This run uses the IHP SG13G2 PDK with a modified .lib file. The gates' delay, capacitance and power values were changed, so the results differ from those of the original IHP SG13G2. The other PDK files (.lef, .gds, wire RC) are unchanged.

`src/rtl/sobel_pkg.sv`:
```
// Shared encodings for the Sobel edge stream: gradient mode codes and the
// frame-level control states.
package sobel_pkg;

  localparam logic [1:0] MODE_LEGACY  = 2'd0;
  localparam logic [1:0] MODE_SUM_ABS = 2'd1;
  localparam logic [1:0] MODE_ABS_X   = 2'd2;
  localparam logic [1:0] MODE_ABS_Y   = 2'd3;

  typedef enum logic [1:0] {
    IDLE  = 2'd0,
    RUN   = 2'd1,
    FLUSH = 2'd2
  } state_t;

endpackage

```
`src/rtl/sobel_kernel.sv`:
```
// Combinational 3x3 Sobel kernel: window pixels plus mode/threshold in,
// one PIX_W edge magnitude out. The centre pixel carries zero weight.
module sobel_kernel
  import sobel_pkg::*;
#(
  parameter int PIX_W = 8
) (
  input  logic [PIX_W-1:0] t_l,
  input  logic [PIX_W-1:0] t_c,
  input  logic [PIX_W-1:0] t_r,
  input  logic [PIX_W-1:0] m_l,
  input  logic [PIX_W-1:0] m_r,
  input  logic [PIX_W-1:0] b_l,
  input  logic [PIX_W-1:0] b_c,
  input  logic [PIX_W-1:0] b_r,
  input  logic [1:0]       mode,
  input  logic             thresh_en,
  input  logic [PIX_W-1:0] thresh,
  output logic [PIX_W-1:0] result
);

  localparam int GW = PIX_W + 3;
  localparam int SW = PIX_W + 4;
  localparam logic [PIX_W-1:0] MAX_V = '1;

  function automatic logic signed [GW-1:0] zext(input logic [PIX_W-1:0] p);
    return $signed({3'b000, p});
  endfunction

  // Halve with truncation toward zero: bias negative values by one first.
  function automatic logic signed [SW-1:0] half_trunc(input logic signed [SW-1:0] v);
    logic signed [SW-1:0] t;
    t = v + $signed({{(SW-1){1'b0}}, v[SW-1]});
    return t >>> 1;
  endfunction

  function automatic logic [PIX_W-1:0] clamp_u(input logic signed [SW-1:0] v);
    logic signed [SW-1:0] max_s;
    max_s = $signed({{(SW-PIX_W){1'b0}}, MAX_V});
    if (v < 0)
      return '0;
    else if (v > max_s)
      return MAX_V;
    else
      return v[PIX_W-1:0];
  endfunction

  logic signed [GW-1:0] gx;
  logic signed [GW-1:0] gy;
  logic signed [SW-1:0] gx_w;
  logic signed [SW-1:0] gy_w;
  logic signed [SW-1:0] ax;
  logic signed [SW-1:0] ay;
  logic [PIX_W-1:0]     mode_res;

  always_comb begin
    gx   = (zext(t_l) + (zext(m_l) <<< 1) + zext(b_l))
         - (zext(t_r) + (zext(m_r) <<< 1) + zext(b_r));
    gy   = (zext(t_l) + (zext(t_c) <<< 1) + zext(t_r))
         - (zext(b_l) + (zext(b_c) <<< 1) + zext(b_r));
    gx_w = $signed({gx[GW-1], gx});
    gy_w = $signed({gy[GW-1], gy});
    ax   = gx_w[SW-1] ? -gx_w : gx_w;
    ay   = gy_w[SW-1] ? -gy_w : gy_w;

    mode_res = '0;
    case (mode)
      MODE_LEGACY:  mode_res = clamp_u(half_trunc(gx_w + gy_w));
      MODE_SUM_ABS: mode_res = clamp_u(ax + ay);
      MODE_ABS_X:   mode_res = clamp_u(ax);
      MODE_ABS_Y:   mode_res = clamp_u(ay);
      default:      mode_res = '0;
    endcase

    result = mode_res;
    if (thresh_en)
      result = (mode_res >= thresh) ? MAX_V : '0;
  end

endmodule

```
`src/rtl/sobel_edge_stream.sv`:
```
// Streaming 3x3 Sobel edge detector: raster pixels in, one edge value per
// pixel out in raster order, with a (IMG_W+1)-cycle end-of-frame flush.
module sobel_edge_stream
  import sobel_pkg::*;
#(
  parameter int IMG_W = 32,
  parameter int IMG_H = 32,
  parameter int PIX_W = 8
) (
  input  logic             clk,
  input  logic             rst,
  input  logic             pix_valid,
  input  logic [PIX_W-1:0] pix_data,
  input  logic [1:0]       mode,
  input  logic             thresh_en,
  input  logic [PIX_W-1:0] thresh,
  output logic             busy,
  output logic             valid,
  output logic [PIX_W-1:0] edge_out,
  output logic             frame_done
);

  localparam int CW = $clog2(IMG_W);
  localparam int RW = $clog2(IMG_H);
  localparam int FW = $clog2(IMG_W + 1);

  state_t state_q, state_d;

  logic [CW-1:0] in_col;
  logic [RW-1:0] in_row;
  logic [CW-1:0] out_col;
  logic [RW-1:0] out_row;
  logic [FW-1:0] flush_cnt;

  logic [PIX_W-1:0] lb0 [IMG_W];
  logic [PIX_W-1:0] lb1 [IMG_W];
  logic [PIX_W-1:0] lb0_rd, lb1_rd;
  logic [PIX_W-1:0] t_a, t_b, m_a, m_b, b_a, b_b;

  logic [1:0]       cfg_mode;
  logic             cfg_ten;
  logic [PIX_W-1:0] cfg_thresh;

  logic             accept_p0, last_in, emit_run, emit_flush, emit_p0;
  logic             border_p0, out_last_p0, flush_end;
  logic [PIX_W-1:0] kres_p0;

  logic             vld_p1, done_p1;
  logic [PIX_W-1:0] edge_p1;

  // Stage p0: accept, window update and kernel evaluation
  always_comb begin
    lb0_rd      = lb0[in_col];
    lb1_rd      = lb1[in_col];
    accept_p0   = pix_valid && (state_q != FLUSH);
    last_in     = (in_row == RW'(IMG_H - 1)) && (in_col == CW'(IMG_W - 1));
    // Output k needs input k+IMG_W+1, so emission starts at row 1, column 1.
    emit_run    = accept_p0 && ((in_row > RW'(1)) ||
                                ((in_row == RW'(1)) && (in_col != '0)));
    emit_flush  = (state_q == FLUSH);
    emit_p0     = emit_run || emit_flush;
    border_p0   = (out_row == '0) || (out_row == RW'(IMG_H - 1)) ||
                  (out_col == '0) || (out_col == CW'(IMG_W - 1));
    out_last_p0 = (out_row == RW'(IMG_H - 1)) && (out_col == CW'(IMG_W - 1));
    flush_end   = (flush_cnt == FW'(IMG_W));
  end

  always_comb begin
    state_d = state_q;
    case (state_q)
      IDLE:    if (accept_p0) state_d = RUN;
      RUN:     if (accept_p0 && last_in) state_d = FLUSH;
      FLUSH:   if (flush_end) state_d = IDLE;
      default: state_d = IDLE;
    endcase
  end

  sobel_kernel #(.PIX_W(PIX_W)) u_kernel (
    .t_l       (t_a),
    .t_c       (t_b),
    .t_r       (lb1_rd),
    .m_l       (m_a),
    .m_r       (lb0_rd),
    .b_l       (b_a),
    .b_c       (b_b),
    .b_r       (pix_data),
    .mode      (cfg_mode),
    .thresh_en (cfg_ten),
    .thresh    (cfg_thresh),
    .result    (kres_p0)
  );

  always_ff @(posedge clk) begin
    if (accept_p0) begin
      lb1[in_col] <= lb0_rd;
      lb0[in_col] <= pix_data;
      t_a <= t_b;
      t_b <= lb1_rd;
      m_a <= m_b;
      m_b <= lb0_rd;
      b_a <= b_b;
      b_b <= pix_data;
      if (state_q == IDLE) begin
        cfg_mode   <= mode;
        cfg_ten    <= thresh_en;
        cfg_thresh <= thresh;
      end
    end
  end

  // Stage p1: registered output, counters and control
  always_ff @(posedge clk) begin
    if (rst) begin
      state_q   <= IDLE;
      in_col    <= '0;
      in_row    <= '0;
      out_col   <= '0;
      out_row   <= '0;
      flush_cnt <= '0;
      vld_p1    <= 1'b0;
      done_p1   <= 1'b0;
      edge_p1   <= '0;
    end else begin
      state_q <= state_d;

      if (accept_p0) begin
        if (in_col == CW'(IMG_W - 1)) begin
          in_col <= '0;
          in_row <= last_in ? '0 : in_row + 1'b1;
        end else begin
          in_col <= in_col + 1'b1;
        end
      end

      if (emit_p0) begin
        if (out_col == CW'(IMG_W - 1)) begin
          out_col <= '0;
          out_row <= out_last_p0 ? '0 : out_row + 1'b1;
        end else begin
          out_col <= out_col + 1'b1;
        end
        // Flush outputs all fall on the last two rows, which are border.
        edge_p1 <= (border_p0 || emit_flush) ? '0 : kres_p0;
      end

      flush_cnt <= emit_flush ? flush_cnt + 1'b1 : '0;
      vld_p1    <= emit_p0;
      done_p1   <= emit_p0 && out_last_p0;
    end
  end

  assign busy       = (state_q == FLUSH);
  assign valid      = vld_p1;
  assign edge_out   = edge_p1;
  assign frame_done = done_p1;

endmodule

```
`config.mk`:
```
export PLATFORM = ihp-sg13g2
export DESIGN_NAME = sobel_edge_stream
export DESIGN_NICKNAME = d
export VERILOG_FILES = /design/src/rtl/sobel_pkg.sv /design/src/rtl/sobel_kernel.sv /design/src/rtl/sobel_edge_stream.sv
export SDC_FILE = /design/constraint.sdc
export NUM_CORES = 1
export LEC_CHECK = 0
export BUFFER_PORTS_ARGS = -buffer_cell sg13g2_buf_4
export CELL_PAD_IN_SITES_DETAIL_PLACEMENT = 0
export CELL_PAD_IN_SITES_GLOBAL_PLACEMENT = 1
export CORE_ASPECT_RATIO = 0.75
export CORE_MARGIN = 20
export CORE_UTILIZATION = 53
export CTS_BUF_LIST = sg13g2_buf_16
export DETAILED_ROUTE_END_ITERATION = 12
export GPL_TIMING_DRIVEN = 1
export LIB_FILES = /design/modified/sg13g2_stdcell_typ_1p20V_25C.lib
export PLACE_DENSITY_LB_ADDON = 0.1
export SYNTH_ARGS = -nofsm -noshare
export SYNTH_HDL_FRONTEND = slang
export SYNTH_SLANG_ARGS = --single-unit
```
`constraint.sdc`:
```
create_clock -name clk -period 7.9 [get_ports clk]
set_input_delay 0.79 -clock clk [delete_from_list [all_inputs] [get_ports clk]]
set_output_delay 0.79 -clock clk [all_outputs]
set_load 0.03 [all_outputs]
```
`ihp-sg13g2_excerpts/config.mk`:
```
# From ihp-sg13g2/config.mk (excerpt)
# The design's config.mk overrides what is set with ?=.
export DONT_USE_CELLS += \
sg13g2_lgcp_1 \
sg13g2_sighold \
sg13g2_slgcp_1 \
sg13g2_dfrbp_2
export IO_PLACER_V ?= Metal2
export IO_PLACER_H ?= Metal3
export MIN_ROUTING_LAYER    ?= Metal2
export MAX_ROUTING_LAYER    ?= Metal5
```
`ihp-sg13g2_excerpts/tech.lef`:
```
# From ihp-sg13g2/lef/sg13g2_tech.lef (excerpt)
LAYER Metal2
  TYPE ROUTING ;
  DIRECTION VERTICAL ;
  PITCH 0.48 ;
  WIDTH 0.20 ;
END Metal2
LAYER Metal3
  TYPE ROUTING ;
  DIRECTION HORIZONTAL ;
  PITCH 0.42 ;
  WIDTH 0.20 ;
END Metal3
LAYER Metal4
  TYPE ROUTING ;
  DIRECTION VERTICAL ;
  PITCH 0.48 ;
  WIDTH 0.20 ;
END Metal4
LAYER Metal5
  TYPE ROUTING ;
  DIRECTION HORIZONTAL ;
  PITCH 0.42 ;
  WIDTH 0.20 ;
END Metal5
# From ihp-sg13g2/lef/sg13g2_stdcell.lef (excerpt)
SITE CoreSite
  CLASS CORE ;
  SIZE 0.48 BY 3.78 ;
END CoreSite
```
`ihp-sg13g2_excerpts/setRC.tcl`:
```
# From ihp-sg13g2/setRC.tcl (excerpt)
# Resistance in kohm and capacitance in pF, per um of wire. Final timing uses extracted values instead.
set_layer_rc -layer Metal2 -resistance 2.53519E-03 -capacitance 1.69121E-04
set_layer_rc -layer Metal3 -resistance 1.54329E-03 -capacitance 1.82832E-04
set_layer_rc -layer Metal4 -resistance 6.31424E-04 -capacitance 1.66454E-04
set_layer_rc -layer Metal5 -resistance 6.84051E-04 -capacitance 8.57431E-05
set_wire_rc -signal -resistance 2.07259E-03 -capacitance 1.73072E-04
set_wire_rc -clock -resistance 2.48603E-03 -capacitance 1.44812E-04
```
`ihp-sg13g2_excerpts/modified/cells.lib`:
```
/* modified .lib (not the original values) */
/* Excerpt of the modified library that the flow read. Cells: for some kinds of gate, the type with
   the most instances after synthesis. Some cells of the worst setup path after layout are included.
   Some of that path's arcs have their delay table, with only the index points near the path's slews
   and loads. Of an arc's conditions, only those that set its delay on the path are kept. Further
   tables are examples, with their first few index points only. Other cells, attributes and tables
   are omitted. */
/* /design/modified/sg13g2_stdcell_typ_1p20V_25C.lib (modified) */
library (sg13g2_stdcell_typ_1p20V_25C) {
  delay_model : table_lookup;
  capacitive_load_unit (1,pf);
  leakage_power_unit : "1pW";
  time_unit : "1ns";
  voltage_unit : "1V";
  nom_voltage : 1.2;
  power_lut_template (POWER_7x7ds1) {
    variable_1 : input_transition_time;
    variable_2 : total_output_net_capacitance;
  }
  lu_table_template (TIMING_DELAY_7x7ds1) {
    variable_1 : input_net_transition;
    variable_2 : total_output_net_capacitance;
  }
  power_lut_template (passive_POWER_7x1ds1) {
    variable_1 : input_transition_time;
  }
  cell (sg13g2_a21oi_1) {
    area : 9.072;
    cell_leakage_power : 141.951;
    pin (Y) {
      direction : "output";
      function : "!((A1*A2)+B1)";
    }
    pin (A1) {
      direction : "input";
      capacitance : 0.00289336;
      rise_capacitance : 0.00286648;
      fall_capacitance : 0.00292024;
    }
    pin (A2) {
      direction : "input";
      capacitance : 0.00292751;
      rise_capacitance : 0.00297199;
      fall_capacitance : 0.00288303;
    }
    pin (B1) {
      direction : "input";
      capacitance : 0.00276316;
      rise_capacitance : 0.00283085;
      fall_capacitance : 0.00269548;
    }
  }
  cell (sg13g2_a221oi_1) {
    area : 14.5152;
    pin (Y) {
      direction : "output";
      function : "!((A1*A2)+(B1*B2)+C1)";
      timing () {
        related_pin : "A2";
        timing_sense : negative_unate;
        timing_type : combinational;
        when : "(A1 * B1 * !B2 * !C1)";
        cell_rise (TIMING_DELAY_7x7ds1) {
          index_1 ("0.0186, 0.0966");
          index_2 ("0.001, 0.0234");
          values ( \
            "0.113876, 0.305548", \
            "0.142932, 0.335811" \
          );
        }
      }
    }
    pin (A1) {
      direction : "input";
      capacitance : 0.00284789;
      rise_capacitance : 0.0028236;
      fall_capacitance : 0.00287218;
    }
    pin (A2) {
      direction : "input";
      capacitance : 0.00288237;
      rise_capacitance : 0.00292873;
      fall_capacitance : 0.00283602;
    }
    pin (B1) {
      direction : "input";
      capacitance : 0.00280755;
      rise_capacitance : 0.00279956;
      fall_capacitance : 0.00281554;
    }
    pin (B2) {
      direction : "input";
      capacitance : 0.00289977;
      rise_capacitance : 0.00296184;
      fall_capacitance : 0.0028377;
    }
    pin (C1) {
      direction : "input";
      capacitance : 0.00274166;
      rise_capacitance : 0.00281604;
      fall_capacitance : 0.00266729;
    }
  }
  cell (sg13g2_and2_1) {
    area : 9.072;
    cell_leakage_power : 162.38;
    pin (X) {
      direction : "output";
      function : "(A*B)";
    }
    pin (A) {
      direction : "input";
      capacitance : 0.0019832;
      rise_capacitance : 0.00198461;
      fall_capacitance : 0.00198178;
    }
    pin (B) {
      direction : "input";
      capacitance : 0.00197817;
      rise_capacitance : 0.00201981;
      fall_capacitance : 0.00193654;
    }
  }
  cell (sg13g2_and4_1) {
    area : 14.5152;
    pin (X) {
      direction : "output";
      function : "(A*B*C*D)";
      timing () {
        related_pin : "C";
        timing_sense : positive_unate;
        timing_type : combinational;
        cell_rise (TIMING_DELAY_7x7ds1) {
          index_1 ("0.0186, 0.0966, 0.174");
          index_2 ("0.0234, 0.039");
          values ( \
            "0.30426, 0.366977", \
            "0.34401, 0.40717", \
            "0.375596, 0.438927" \
          );
        }
      }
    }
    pin (A) {
      direction : "input";
      capacitance : 0.00184842;
      rise_capacitance : 0.00183799;
      fall_capacitance : 0.00185885;
    }
    pin (B) {
      direction : "input";
      capacitance : 0.00194672;
      rise_capacitance : 0.0019736;
      fall_capacitance : 0.00191982;
    }
    pin (C) {
      direction : "input";
      capacitance : 0.00194313;
      rise_capacitance : 0.00197728;
      fall_capacitance : 0.00190898;
    }
    pin (D) {
      direction : "input";
      capacitance : 0.00194934;
      rise_capacitance : 0.00199085;
      fall_capacitance : 0.00190782;
    }
  }
  cell (sg13g2_buf_1) {
    area : 7.2576;
    cell_leakage_power : 104.801;
    pin (X) {
      direction : "output";
      function : "A";
      timing () {
        related_pin : "A";
        timing_sense : positive_unate;
        timing_type : combinational;
        cell_rise (TIMING_DELAY_7x7ds1) {
          index_1 ("0.0966, 0.174, 0.3294");
          index_2 ("0.0234, 0.039, 0.0648, 0.108");
          values ( \
            "0.168628, 0.217949, 0.2991, 0.435077", \
            "0.19298, 0.242208, 0.323495, 0.459291", \
            "0.229056, 0.27819, 0.359111, 0.494747" \
          );
        }
      }
    }
    pin (A) {
      direction : "input";
      capacitance : 0.00181071;
      rise_capacitance : 0.00183418;
      fall_capacitance : 0.00178724;
    }
  }
  cell (sg13g2_dfrbpq_1) {
    area : 48.9888;
    cell_leakage_power : 541.147;
    pin (Q) {
      direction : "output";
      function : "IQ";
      timing () {
        related_pin : "CLK";
        timing_sense : non_unate;
        timing_type : rising_edge;
        cell_rise (TIMING_DELAY_7x7ds1) {
          index_1 ("0.0186, 0.0966");
          index_2 ("0.039, 0.0648, 0.108");
          values ( \
            "0.4132, 0.525318, 0.711803", \
            "0.472889, 0.584448, 0.771057" \
          );
        }
      }
    }
    pin (CLK) {
      direction : "input";
      capacitance : 0.00296356;
      rise_capacitance : 0.0031772;
      fall_capacitance : 0.0027143;
      internal_power () {
        rise_power (passive_POWER_7x1ds1) {
          index_1 ("0.0186, 0.0966, 0.174");
          values ( \
            "0.00751182, 0.00724914, 0.00726709" \
          );
        }
      }
    }
    pin (D) {
      direction : "input";
      capacitance : 0.00151899;
      rise_capacitance : 0.0015082;
      fall_capacitance : 0.0015298;
    }
    pin (RESET_B) {
      direction : "input";
      capacitance : 0.00544273;
      rise_capacitance : 0.00545335;
      fall_capacitance : 0.00543387;
    }
    ff (IQ,IQN) {
      clear : "RESET_B'";
      clocked_on : "CLK";
      next_state : "D";
    }
  }
  cell (sg13g2_inv_1) {
    area : 5.4432;
    cell_leakage_power : 55.4428;
    pin (Y) {
      direction : "output";
      function : "!(A)";
      timing () {
        related_pin : "A";
        timing_sense : negative_unate;
        timing_type : combinational;
        cell_rise (TIMING_DELAY_7x7ds1) {
          index_1 ("0.0186, 0.0966");
          index_2 ("0.001, 0.0234");
          values ( \
            "0.0164518, 0.0679175", \
            "0.0318667, 0.101903" \
          );
        }
      }
    }
    pin (A) {
      direction : "input";
      capacitance : 0.00243733;
      rise_capacitance : 0.00248132;
      fall_capacitance : 0.00239335;
    }
  }
  cell (sg13g2_mux2_1) {
    area : 18.144;
    cell_leakage_power : 211.852;
    pin (X) {
      direction : "output";
      function : "(!S*A0)+(S*A1)";
      internal_power () {
        related_pin : "S";
        rise_power (POWER_7x7ds1) {
          index_1 ("0.0186, 0.0966, 0.174");
          index_2 ("0.001, 0.0234, 0.039");
          values ( \
            "0.00653527, 0.00680931, 0.00682911", \
            "0.00646951, 0.00672965, 0.00677169", \
            "0.00644705, 0.00665621, 0.00670056" \
          );
        }
      }
    }
    pin (A0) {
      direction : "input";
      capacitance : 0.00266933;
      rise_capacitance : 0.00271009;
      fall_capacitance : 0.00262856;
    }
    pin (A1) {
      direction : "input";
      capacitance : 0.00276923;
      rise_capacitance : 0.00280982;
      fall_capacitance : 0.00272863;
    }
    pin (S) {
      direction : "input";
      capacitance : 0.0048483;
      rise_capacitance : 0.00489273;
      fall_capacitance : 0.00480387;
    }
  }
  cell (sg13g2_mux4_1) {
    area : 38.1024;
    pin (X) {
      direction : "output";
      function : "(A0*(!S0*!S1))+(A1*(S0*!S1))+(A2*(!S0*S1))+(A3*(S0*S1))";
      timing () {
        related_pin : "S0";
        timing_sense : negative_unate;
        timing_type : combinational;
        when : "(A2 * !A3 * S1)";
        cell_fall (TIMING_DELAY_7x7ds1) {
          index_1 ("0.3294, 0.6408, 1.263");
          index_2 ("0.001, 0.0234");
          values ( \
            "0.388871, 0.494357", \
            "0.461603, 0.567441", \
            "0.567214, 0.673755" \
          );
        }
      }
    }
    pin (A0) {
      direction : "input";
      capacitance : 0.0026711;
      rise_capacitance : 0.00271284;
      fall_capacitance : 0.00262936;
    }
    pin (A1) {
      direction : "input";
      capacitance : 0.00264935;
      rise_capacitance : 0.00268853;
      fall_capacitance : 0.00261018;
    }
    pin (A2) {
      direction : "input";
      capacitance : 0.00266981;
      rise_capacitance : 0.00270989;
      fall_capacitance : 0.00262973;
    }
    pin (A3) {
      direction : "input";
      capacitance : 0.0027291;
      rise_capacitance : 0.00276805;
      fall_capacitance : 0.00269013;
    }
    pin (S0) {
      direction : "input";
      capacitance : 0.00791883;
      rise_capacitance : 0.00943743;
      fall_capacitance : 0.00640022;
    }
    pin (S1) {
      direction : "input";
      capacitance : 0.00481733;
      rise_capacitance : 0.00487037;
      fall_capacitance : 0.00476429;
    }
  }
  cell (sg13g2_nand2_1) {
    area : 7.2576;
    cell_leakage_power : 83.683;
    pin (Y) {
      direction : "output";
      function : "!(A*B)";
      timing () {
        related_pin : "B";
        timing_sense : negative_unate;
        timing_type : combinational;
        cell_rise (TIMING_DELAY_7x7ds1) {
          index_1 ("0.0186, 0.0966");
          index_2 ("0.001, 0.0234, 0.039");
          values ( \
            "0.0214481, 0.073092, 0.108164", \
            "0.0423116, 0.108113, 0.144191" \
          );
        }
      }
    }
    pin (A) {
      direction : "input";
      capacitance : 0.00236646;
      rise_capacitance : 0.00240066;
      fall_capacitance : 0.00233226;
    }
    pin (B) {
      direction : "input";
      capacitance : 0.00244206;
      rise_capacitance : 0.00253874;
      fall_capacitance : 0.00234536;
    }
  }
  cell (sg13g2_nor2_1) {
    area : 7.2576;
    cell_leakage_power : 120.239;
    pin (Y) {
      direction : "output";
      function : "!(A+B)";
    }
    pin (A) {
      direction : "input";
      capacitance : 0.0031319;
      rise_capacitance : 0.00310255;
      fall_capacitance : 0.00316126;
    }
    pin (B) {
      direction : "input";
      capacitance : 0.00300663;
      rise_capacitance : 0.00308255;
      fall_capacitance : 0.0029307;
    }
  }
  cell (sg13g2_nor3_1) {
    area : 9.072;
    pin (Y) {
      direction : "output";
      function : "!(A+B+C)";
      timing () {
        related_pin : "A";
        timing_sense : negative_unate;
        timing_type : combinational;
        cell_fall (TIMING_DELAY_7x7ds1) {
          index_1 ("0.0966, 0.174");
          index_2 ("0.001, 0.0234");
          values ( \
            "0.0666764, 0.14201", \
            "0.0875542, 0.182817" \
          );
        }
      }
    }
    pin (A) {
      direction : "input";
      capacitance : 0.00310131;
      rise_capacitance : 0.00305923;
      fall_capacitance : 0.00314337;
    }
    pin (B) {
      direction : "input";
      capacitance : 0.00311293;
      rise_capacitance : 0.00310303;
      fall_capacitance : 0.00312284;
    }
    pin (C) {
      direction : "input";
      capacitance : 0.00298572;
      rise_capacitance : 0.00306547;
      fall_capacitance : 0.00290598;
    }
  }
  cell (sg13g2_o21ai_1) {
    area : 9.072;
    cell_leakage_power : 124.107;
    pin (Y) {
      direction : "output";
      function : "!((A1+A2)*B1)";
      timing () {
        related_pin : "A2";
        timing_sense : negative_unate;
        timing_type : combinational;
        cell_rise (TIMING_DELAY_7x7ds1) {
          index_1 ("0.0186, 0.0966, 0.174");
          index_2 ("0.0234, 0.039, 0.0648");
          values ( \
            "0.2142, 0.320499, 0.496097", \
            "0.249472, 0.356119, 0.531834", \
            "0.283927, 0.391007, 0.566761" \
          );
        }
      }
      internal_power () {
        related_pin : "B1";
        rise_power (POWER_7x7ds1) {
          index_1 ("0.0186, 0.0966");
          index_2 ("0.001, 0.0234");
          values ( \
            "0.00136365, 0.00177718", \
            "0.00124016, 0.00158713" \
          );
        }
      }
    }
    pin (A1) {
      direction : "input";
      capacitance : 0.0034727;
      rise_capacitance : 0.00356811;
      fall_capacitance : 0.00337729;
    }
    pin (A2) {
      direction : "input";
      capacitance : 0.00344082;
      rise_capacitance : 0.00363337;
      fall_capacitance : 0.00324827;
    }
    pin (B1) {
      direction : "input";
      capacitance : 0.00330592;
      rise_capacitance : 0.00339861;
      fall_capacitance : 0.00321323;
    }
  }
  cell (sg13g2_or2_1) {
    area : 9.072;
    cell_leakage_power : 90.767;
    pin (X) {
      direction : "output";
      function : "(A+B)";
    }
    pin (A) {
      direction : "input";
      capacitance : 0.00182687;
      rise_capacitance : 0.00181988;
      fall_capacitance : 0.00183386;
    }
    pin (B) {
      direction : "input";
      capacitance : 0.00169987;
      rise_capacitance : 0.00173823;
      fall_capacitance : 0.0016615;
    }
  }
  cell (sg13g2_or4_1) {
    area : 14.5152;
    pin (X) {
      direction : "output";
      function : "(A+B+C+D)";
      timing () {
        related_pin : "B";
        timing_sense : positive_unate;
        timing_type : combinational;
        cell_fall (TIMING_DELAY_7x7ds1) {
          index_1 ("0.0186, 0.0966");
          index_2 ("0.001, 0.0234, 0.039");
          values ( \
            "0.21759, 0.32191, 0.371394", \
            "0.249421, 0.353929, 0.403631" \
          );
        }
      }
    }
    pin (A) {
      direction : "input";
      capacitance : 0.00191501;
      rise_capacitance : 0.00192475;
      fall_capacitance : 0.00190526;
    }
    pin (B) {
      direction : "input";
      capacitance : 0.00184789;
      rise_capacitance : 0.00187387;
      fall_capacitance : 0.00182192;
    }
    pin (C) {
      direction : "input";
      capacitance : 0.00182365;
      rise_capacitance : 0.00186137;
      fall_capacitance : 0.00178593;
    }
    pin (D) {
      direction : "input";
      capacitance : 0.00176289;
      rise_capacitance : 0.00184006;
      fall_capacitance : 0.00168573;
    }
  }
  cell (sg13g2_tiehi) {
    area : 7.2576;
    cell_leakage_power : 56.3241;
    pin (L_HI) {
      direction : "output";
      function : "1";
    }
  }
  cell (sg13g2_xnor2_1) {
    area : 14.5152;
    cell_leakage_power : 292.15;
    pin (Y) {
      direction : "output";
      function : "!(A^B)";
    }
    pin (A) {
      direction : "input";
      capacitance : 0.00444121;
      rise_capacitance : 0.00446743;
      fall_capacitance : 0.00441499;
    }
    pin (B) {
      direction : "input";
      capacitance : 0.00401976;
      rise_capacitance : 0.00403659;
      fall_capacitance : 0.00400294;
    }
  }
  cell (sg13g2_xor2_1) {
    area : 14.5152;
    pin (X) {
      direction : "output";
      function : "(A^B)";
      timing () {
        related_pin : "A";
        timing_sense : positive_unate;
        timing_type : combinational;
        when : "!B";
        cell_fall (TIMING_DELAY_7x7ds1) {
          index_1 ("0.0186, 0.0966, 0.174");
          index_2 ("0.001, 0.0234");
          values ( \
            "0.0771381, 0.131287", \
            "0.102592, 0.157634", \
            "0.1197, 0.176267" \
          );
        }
      }
    }
    pin (A) {
      direction : "input";
      capacitance : 0.00453876;
      rise_capacitance : 0.00459278;
      fall_capacitance : 0.00448474;
    }
    pin (B) {
      direction : "input";
      capacitance : 0.00405713;
      rise_capacitance : 0.00412125;
      fall_capacitance : 0.00399302;
    }
  }
}
```
(results with the modified .lib)
### After elaboration in Yosys (flattened, before gate mapping)

Memory sizes are Yosys's and may differ from the RTL's. A register that Yosys moved wholly into a read port is not among the register bits.
Index checks and enable logic that the tools add are counted.

| word-level totals | value |
|---|---|
| register bits after elaboration | 97 |
| latch bits | 0 |
| bits in writable memories | 512 |
| memory bits (read-only) | 0 |
| output and inout bits | 11 |
| word-level logic and storage cells | 117 |
| memories | 2 |

| cells by class | value |
|---|---|
| add/subtract/negate cells | 20 |
| $mul | 0 |
| divide/modulo/power cells | 0 |
| magnitude comparators | 10 |
| equality and inequality tests | 15 |
| shift operators | 0 |
| multiplexer cells | 28 |
| bitwise gates (word level) | 1 |
| reductions and logical operators | 23 |

Memory list:

| name | depth | bits a word | rd ports | clocked after memory_dff | write ports | RTL line | RTL |
|---|---|---|---|---|---|---|---|
| lb0 | 32 | 8 | 1 | 1 | 1 | sobel_edge_stream.sv:35 | `logic [PIX_W-1:0] lb0 [IMG_W];` |
| lb1 | 32 | 8 | 1 | 1 | 1 | sobel_edge_stream.sv:36 | `logic [PIX_W-1:0] lb1 [IMG_W];` |

Operators by type and width:

| kind | count |
|---|---|
| 8-bit two-way mux | 11 |
| 11-bit by 9-bit adder with 11-bit output | 4 |
| 8-bit by 9-bit adder with 10-bit output | 4 |
| 5-bit two-way mux | 8 |
| 12-bit by 9-bit > comparator with 1-bit output, second input constant | 3 |
| 12-bit by 1-bit less-than comparator with 1-bit output, second input constant | 3 |
| 8-bit case mux with 4 select lines | 1 |
| 12-bit two-way mux | 2 |
| 11-bit negation with 12-bit output | 2 |
| 11-bit subtractor | 2 |
| 5-bit by 1-bit adder with 5-bit output, second input constant | 4 |
| 5-bit == test, second input constant | 4 |
| 11-bit by 11-bit adder with 12-bit output | 1 |
| 12-bit adder | 1 |
| 12-bit by 2-bit adder with 12-bit output | 1 |
| 11-bit by 9-bit > comparator with 1-bit output, second input constant | 1 |
| 11-bit by 1-bit less-than comparator with 1-bit output, second input constant | 1 |
| 5-bit logical NOT | 2 |
| 8-bit >= comparator | 1 |
| 1-bit logical AND | 7 |
| 6-bit by 1-bit adder with 6-bit output, second input constant | 1 |
| 2-bit == test, second input constant | 3 |
| 6-bit == test, second input constant | 1 |
| 1-bit logical OR | 6 |
| 14 further kinds | 23 |

### Depth between registers and ports, before layout

| depth | value |
|---|---|
| word-level depth | 14 |
| mapped depth | 47 |

### Cells and area by module

Synthesis repeated with hierarchy kept, for this count alone.

| unflattened totals | value |
|---|---|
| cell total of the unflattened synthesis | 3,289 |
| area, all modules | 65,611.2 um2 |

Modules (own cells, without submodules):

| module | instances | cells each | area an instance (um2) | sequential area each (um2) |
|---|---|---|---|---|
| sobel_edge_stream | 1 | 2,252 | 54,724.0 | 30,079.1 |
| sobel_kernel | 1 | 1,037 | 10,887.2 | 0.0 |

### Worst setup path before layout

Ideal clock, no wire load.

| path | value |
|---|---|
| path kind | flip-flop to flip-flop |
| from | reg (tool-made name) |
| to | reg edge_p1[0] (netlist: edge_out[0]) |
| setup time | 0.200 ns |
| arrival time | 5.428 ns |
| slack | 2.272 ns |
| cell stages (with the launch flop) | 45 |
| clock period less this slack | 5.628 ns |
| cells stage by stage | dfrbpq_1 -> buf_16 -> buf_16 -> buf_16 -> buf_16 -> mux2_1 -> mux4_1 -> mux4_1 -> buf_8 -> o21ai_1 -> buf_8 -> and3_2 -> buf_8 -> o21ai_1 -> buf_4 -> a221oi_1 -> nor3_2 -> o21ai_1 -> [... 9 more ...] -> and4_2 -> or2_1 -> buf_8 -> nor3_1 -> o21ai_1 -> buf_8 -> xor2_1 -> a221oi_1 -> buf_4 -> nand3_1 -> a21oi_1 -> or4_1 -> buf_8 -> a221oi_1 -> nand2_2 -> and3_2 -> buf_8 -> o21ai_1 |

RTL lines:

| item | RTL line | RTL |
|---|---|---|
| to (signal assigned) | sobel_edge_stream.sv:143 | `edge_p1 <= (border_p0 \|\| emit_flush) ? '0 : kres_p0;` |
| to (decl) | sobel_edge_stream.sv:49 | `logic [PIX_W-1:0] edge_p1;` |

### The excerpt's cells in the synthesized netlist

Instances and area:

| library cell | count | total area (um2) |
|---|---|---|
| dfrbpq_1 | 614 | 30,079.1 |
| mux2_1 | 418 | 7,584.2 |
| nand2_1 | 338 | 2,453.1 |
| buf_1 | 316 | 2,293.4 |
| o21ai_1 | 300 | 2,721.6 |
| nor2_1 | 263 | 1,908.7 |
| a21oi_1 | 169 | 1,533.2 |
| xnor2_1 | 130 | 1,887.0 |
| mux4_1 | 114 | 4,343.7 |
| inv_1 | 72 | 391.9 |
| xor2_1 | 53 | 769.3 |
| a221oi_1 | 47 | 682.2 |
| and2_1 | 46 | 417.3 |
| nor3_1 | 44 | 399.2 |
| or2_1 | 35 | 317.5 |
| and4_1 | 19 | 275.8 |
| or4_1 | 19 | 275.8 |
| tiehi | 1 | 7.3 |
| other types (22) | 435 | 5,328.2 |
| total | 3,433 | 63,668.4 |

### Worst setup path after layout, arc by arc

Extracted parasitics: loads include the wires, and delays are computed at the effective capacitance, not at the whole load.

| start of the path | value |
|---|---|
| path kind | flip-flop to flip-flop |
| clock arrival at the launching flip-flop | 0.3649 ns |

Arcs:

| library cell | pins | transitions | wire delay to the input (ns) | slew at the input (ns) | output load (pF) | arc delay (ns) | output arrival (ns) |
|---|---|---|---|---|---|---|---|
| dfrbpq_1 | CLK -> Q | rise -> rise | 0.0000 | 0.0282 | 0.0404 | 0.4264 | 0.7913 |
| buf_1 | A -> X | rise -> rise | 0.0006 | 0.2632 | 0.0462 | 0.2852 | 1.0771 |
| buf_1 | A -> X | rise -> rise | 0.0010 | 0.2189 | 0.0368 | 0.2454 | 1.3234 |
| buf_1 | A -> X | rise -> rise | 0.0008 | 0.1764 | 0.0721 | 0.3459 | 1.6701 |
| mux4_1 | S0 -> X | rise -> fall | 0.0015 | 0.3357 | 0.0058 | 0.4128 | 2.0845 |
| mux2_1 | A0 -> X | fall -> fall | 0.0000 | 0.0673 | 0.0114 | 0.1989 | 2.2835 |
| nand2_1 | B -> Y | fall -> rise | 0.0002 | 0.0768 | 0.0037 | 0.0444 | 2.3281 |
| and4_1 | C -> X | rise -> rise | 0.0000 | 0.0451 | 0.0239 | 0.3194 | 2.6475 |
| buf_1 | A -> X | rise -> rise | 0.0009 | 0.1610 | 0.0381 | 0.2350 | 2.8834 |
| nand2_1 | B -> Y | rise -> fall | 0.0006 | 0.1820 | 0.0235 | 0.1613 | 3.0453 |
| a221oi_1 | B1 -> Y | fall -> rise | 0.0001 | 0.1406 | 0.0306 | 0.3882 | 3.4336 |
| or3_1 | B -> X | rise -> rise | 0.0003 | 0.4150 | 0.0026 | 0.2199 | 3.6538 |
| [... 9 more ...] | - | - | - | - | - | - | - |
| and4_2 | B -> X | rise -> rise | 0.0003 | 0.1417 | 0.0094 | 0.3063 | 5.4924 |
| or2_1 | B -> X | rise -> rise | 0.0001 | 0.0756 | 0.0139 | 0.1384 | 5.6309 |
| nor3_1 | B -> Y | rise -> fall | 0.0001 | 0.0810 | 0.0046 | 0.0680 | 5.6991 |
| o21ai_1 | A2 -> Y | fall -> rise | 0.0000 | 0.0639 | 0.0394 | 0.3430 | 6.0421 |
| a21oi_2 | A2 -> Y | rise -> fall | 0.0014 | 0.4038 | 0.0172 | 0.1692 | 6.2127 |
| xor2_1 | A -> X | fall -> fall | 0.0002 | 0.1064 | 0.0048 | 0.1140 | 6.3269 |
| a221oi_1 | A2 -> Y | fall -> rise | 0.0000 | 0.0531 | 0.0186 | 0.2775 | 6.6045 |
| and2_1 | B -> X | rise -> rise | 0.0003 | 0.2784 | 0.0172 | 0.2720 | 6.8767 |
| nor3_1 | A -> Y | rise -> fall | 0.0003 | 0.1164 | 0.0051 | 0.0866 | 6.9636 |
| or4_1 | B -> X | fall -> fall | 0.0000 | 0.0552 | 0.0046 | 0.2494 | 7.2131 |
| a221oi_1 | B1 -> Y | fall -> rise | 0.0000 | 0.0554 | 0.0036 | 0.1264 | 7.3395 |
| a21oi_1 | A2 -> Y | rise -> fall | 0.0000 | 0.1174 | 0.0035 | 0.0859 | 7.4254 |

| end of the path | value |
|---|---|
| arrival time | 7.4254 ns |
| data required time | 8.0681 ns |
| slack | 0.6426 ns |

(results with the modified .lib)
==> run_results.csv <==
group,metric,value,unit
sta,finalHoldViolations,0,
global_routing,grt_overflow_total,0,
place,dp_slack,0.644,ns
min_path,hold_path_class,"reg -> reg",
sta,finalCritPeriodShare,91.9,%
cts,clkSlewWorstSetupHoldPaths,0.03,ns
worst_setup_path,r2r-end,"edge_out[7]",
floorplan,core,118000,sq um
logic_synthesis,syn_area_per_cell,18.5,sq um
floorplan,fp.dieW,440,microns
logic_synthesis,ys_seq_elements,614,
detailed_routing,num_vias,25600,
detailed_routing,wl_metal2,61.2,mm
cts,clock_sinks,614,
worst_setup_path,slowest_delay,0.43,ns
global_routing,grt_pass1_wl,200,mm
layout,syn_to_final_growth,11.5,%
global_routing,antenna_found_initial,0,
floorplan,tap_cells,0,
worst_setup_path,cp_max_fo,8,
logic_synthesis,ys_seq_area_share,47.2,%
cts,htree_num_levels,4,
place,io_buffers,32,
sta,tns,0,ns
logic_synthesis,ys_types,40,
global_routing,grt_max_degree,17,
worst_setup_path,arrival,7.43,ns
sta,fin_crit,7.26,ns
detailed_routing,via_per_inst,6.33,
place,gp_congestion,0.489,
floorplan,die_area,150000,sq um
cts,cts_tree,"done",
logic_synthesis,yosys-top-cells-area,"dfrbpq_1, mux2_1, mux4_1",
logic_synthesis,synth_common_cells,"dfrbpq_1, mux2_1, nand2_1, buf_1, o21ai_1",
cts,cts-root-buf,"buf_16",
floorplan,start_util,54.0,%
detailed_routing,wl_metal4,2.57,mm
status,violations,"fanout limit",
sta,setup_viol,0,
worst_setup_path,cp.required,8.07,ns
sta,max_slew_margin,62.1,%
status,outcome,"finished with violations",
worst_setup_path,cp_slowest_cell,"dfrbpq_1",
global_routing,track_usage,11.5,%
layout,diodes,0,
sta,grt_setup_unrepaired,"no",
layout,drive_gt1_share,3.98,%
sta,worst_slew_pin_slew,0.949,ns
detailed_routing,drt_pass1_iterations,5,
layout,fin_nets,4061,
worst_setup_path,worstSetupPathType,"reg -> reg",
detailed_routing,ant_nets,0,
cts,cts_buffers,94,
logic_synthesis,yosys_warnings,1,
sta,fmax,0.138,GHz
worst_setup_path,endpoint,"edge_out[7]",
logic_synthesis,synth_top_cell_by_area,"dfrbpq_1",
floorplan,ios,33,
place,dp_hpwl,106,mm
logic_synthesis,synth-main-ff-cell,"dfrbpq_1",
cts,clock_latency,0.37,ns
cts,cts_hold_buf,0,
detailed_routing,dr_wl_metal3,71.0,mm
worst_setup_path,rrSetupSlack,0.64,ns
sta,slew_viol_final,0,
detailed_routing,post-route-drc-count,0,
global_routing,grt_pass1_vias,26500,
floorplan,die_h,340,microns
sta,skew,0.0116,ns
floorplan,rows,78,
logic_synthesis,synth_top_area_share,47.2,%
sta,setup_ws,0.643,ns
flow_run,cap_violations,0,
logic_synthesis,netlist_instances,3433,
worst_setup_path,crit_top_cell,"buf_1",
worst_setup_path,endpoint_kind,"flop",
worst_setup_path,r2r_cells,32,
detailed_routing,drt-total-wl,135,mm
worst_setup_path,critPathLaunchType,"flop",
sta,drv_fanout,1,
cts,cts_buffer_depth,3,
detailed_routing,initialDrtViolationCount,1352,
logic_synthesis,synth_area,63700,sq um
detailed_routing,wl_per_cell,33.5,microns
logic_synthesis,post-synth-top-count-cell,"dfrbpq_1",
==> what timing repair did <==
item	in CTS	in global routing
resized for setup	0	1
setup endpoints to repair	0	7
setup buffers	0	6
==> logic make-up (layout without fill, tap and decap cells) <==
group	Yosys count	count (layout)	share of synthesized area [%]
compound gates	578	578	8.96
xor+xnor	183	183	4.17
buf+inv	508	503	7.21
flops	614	614	47.2
mux	532	532	18.7
other cells	1	614	0.0114
simple gates	1017	1017	13.7
==> flip-flops by register name, indices dropped and copies added (netlist names), 2 cells and up, named ones only <==
name,count
out_row,5
t_a,8
m_a,8
lb1,256
in_col,5
cfg_thresh,8
b_b,8
in_row,5
t_b,8
state_q,2
b_a,8
m_b,8
edge_out,8
lb0,256
out_col,5
flush_cnt,6
cfg_mode,2
==> worst min-delay path by stage <==
| stage | startpoint | endpoint | slack [ns] | cells past startpoint |
|---|---|---|---|---|
| 2_1_floorplan | m_b[3] | m_a[3] | 0.36 | 2 |
| 3_3_place_gp | lb1[9][5] | lb1[9][5] | 0.38 | 2 |
| 3_5_place_dp | lb0[9][5] | lb0[9][5] | 0.38 | 2 |
| 4_1_cts | lb0[9][5] | lb0[9][5] | 0.40 | 2 |
| 5_1_grt | lb1[9][3] | lb1[9][3] | 0.41 | 2 |
| 6_report | lb1[18][5] | lb1[18][5] | 0.39 | 2 |
==> layout by cell type (no fill, tap or decap), drive strengths merged, types with 28 or more instances in the layout <==
cell,Yosys,routed
a21oi,176,176
xnor2,130,130
or2,35,35
mux4,114,114
xor2,53,53
nand3,67,67
nand2,340,340
inv,73,74
nand2b,50,50
dfrbpq,614,614
nor3,48,48
buf,435,429
a221oi,47,47
nor2,265,265
nand4,28,28
a21o,37,37
and2,46,46
tiehi,1,614
mux2,418,418
o21ai,300,300
==> area by class of cell <==
class,count,area (sq um)
sequential,614,30100
clock buffer,97,4400
timing repair buffer,332,2650
fill,5874,46900
tie,614,4460
multi-input combinational,2310,29000
inverter,73,399
clock inverter,1,7.26
==> stage by stage <==
step	instance area [sq um]	util, %	std cells	hold WS, ns
after CTS	70900	60.2	4035	0.396
final	71000	60.2	4041	0.394
after floorplan	68100	-	4046	0.365
after global routing	71000	60.2	4041	0.408
after global placement	66500	56.4	3937	0.378
after detailed placement	66500	56.4	3937	0.383
==> critical path, delay by kind of cell (launching register included) <==
kind / cells / cell delay, ns
compound gates: 10 / 1.96
xor+xnor: 1 / 0.11
buf+inv: 5 / 1.34
flops: 1 / 0.43
mux: 2 / 0.61
simple gates: 14 / 2.63
==> routing by layer <==
metal | part of all wire, % | vias to the layer above | GRT usage, %
Metal5 | 0.30 | - | 0.0518
Metal4 | 1.9 | 27 | 0.139
Metal3 | 53 | 505 | 22.1
Metal2 | 45 | 12000 | 23.9
Metal1 | - | 13000 | -
Power is not shown: default switching activity piles up to over one toggle a cycle in this logic, so the estimate is an artifact.
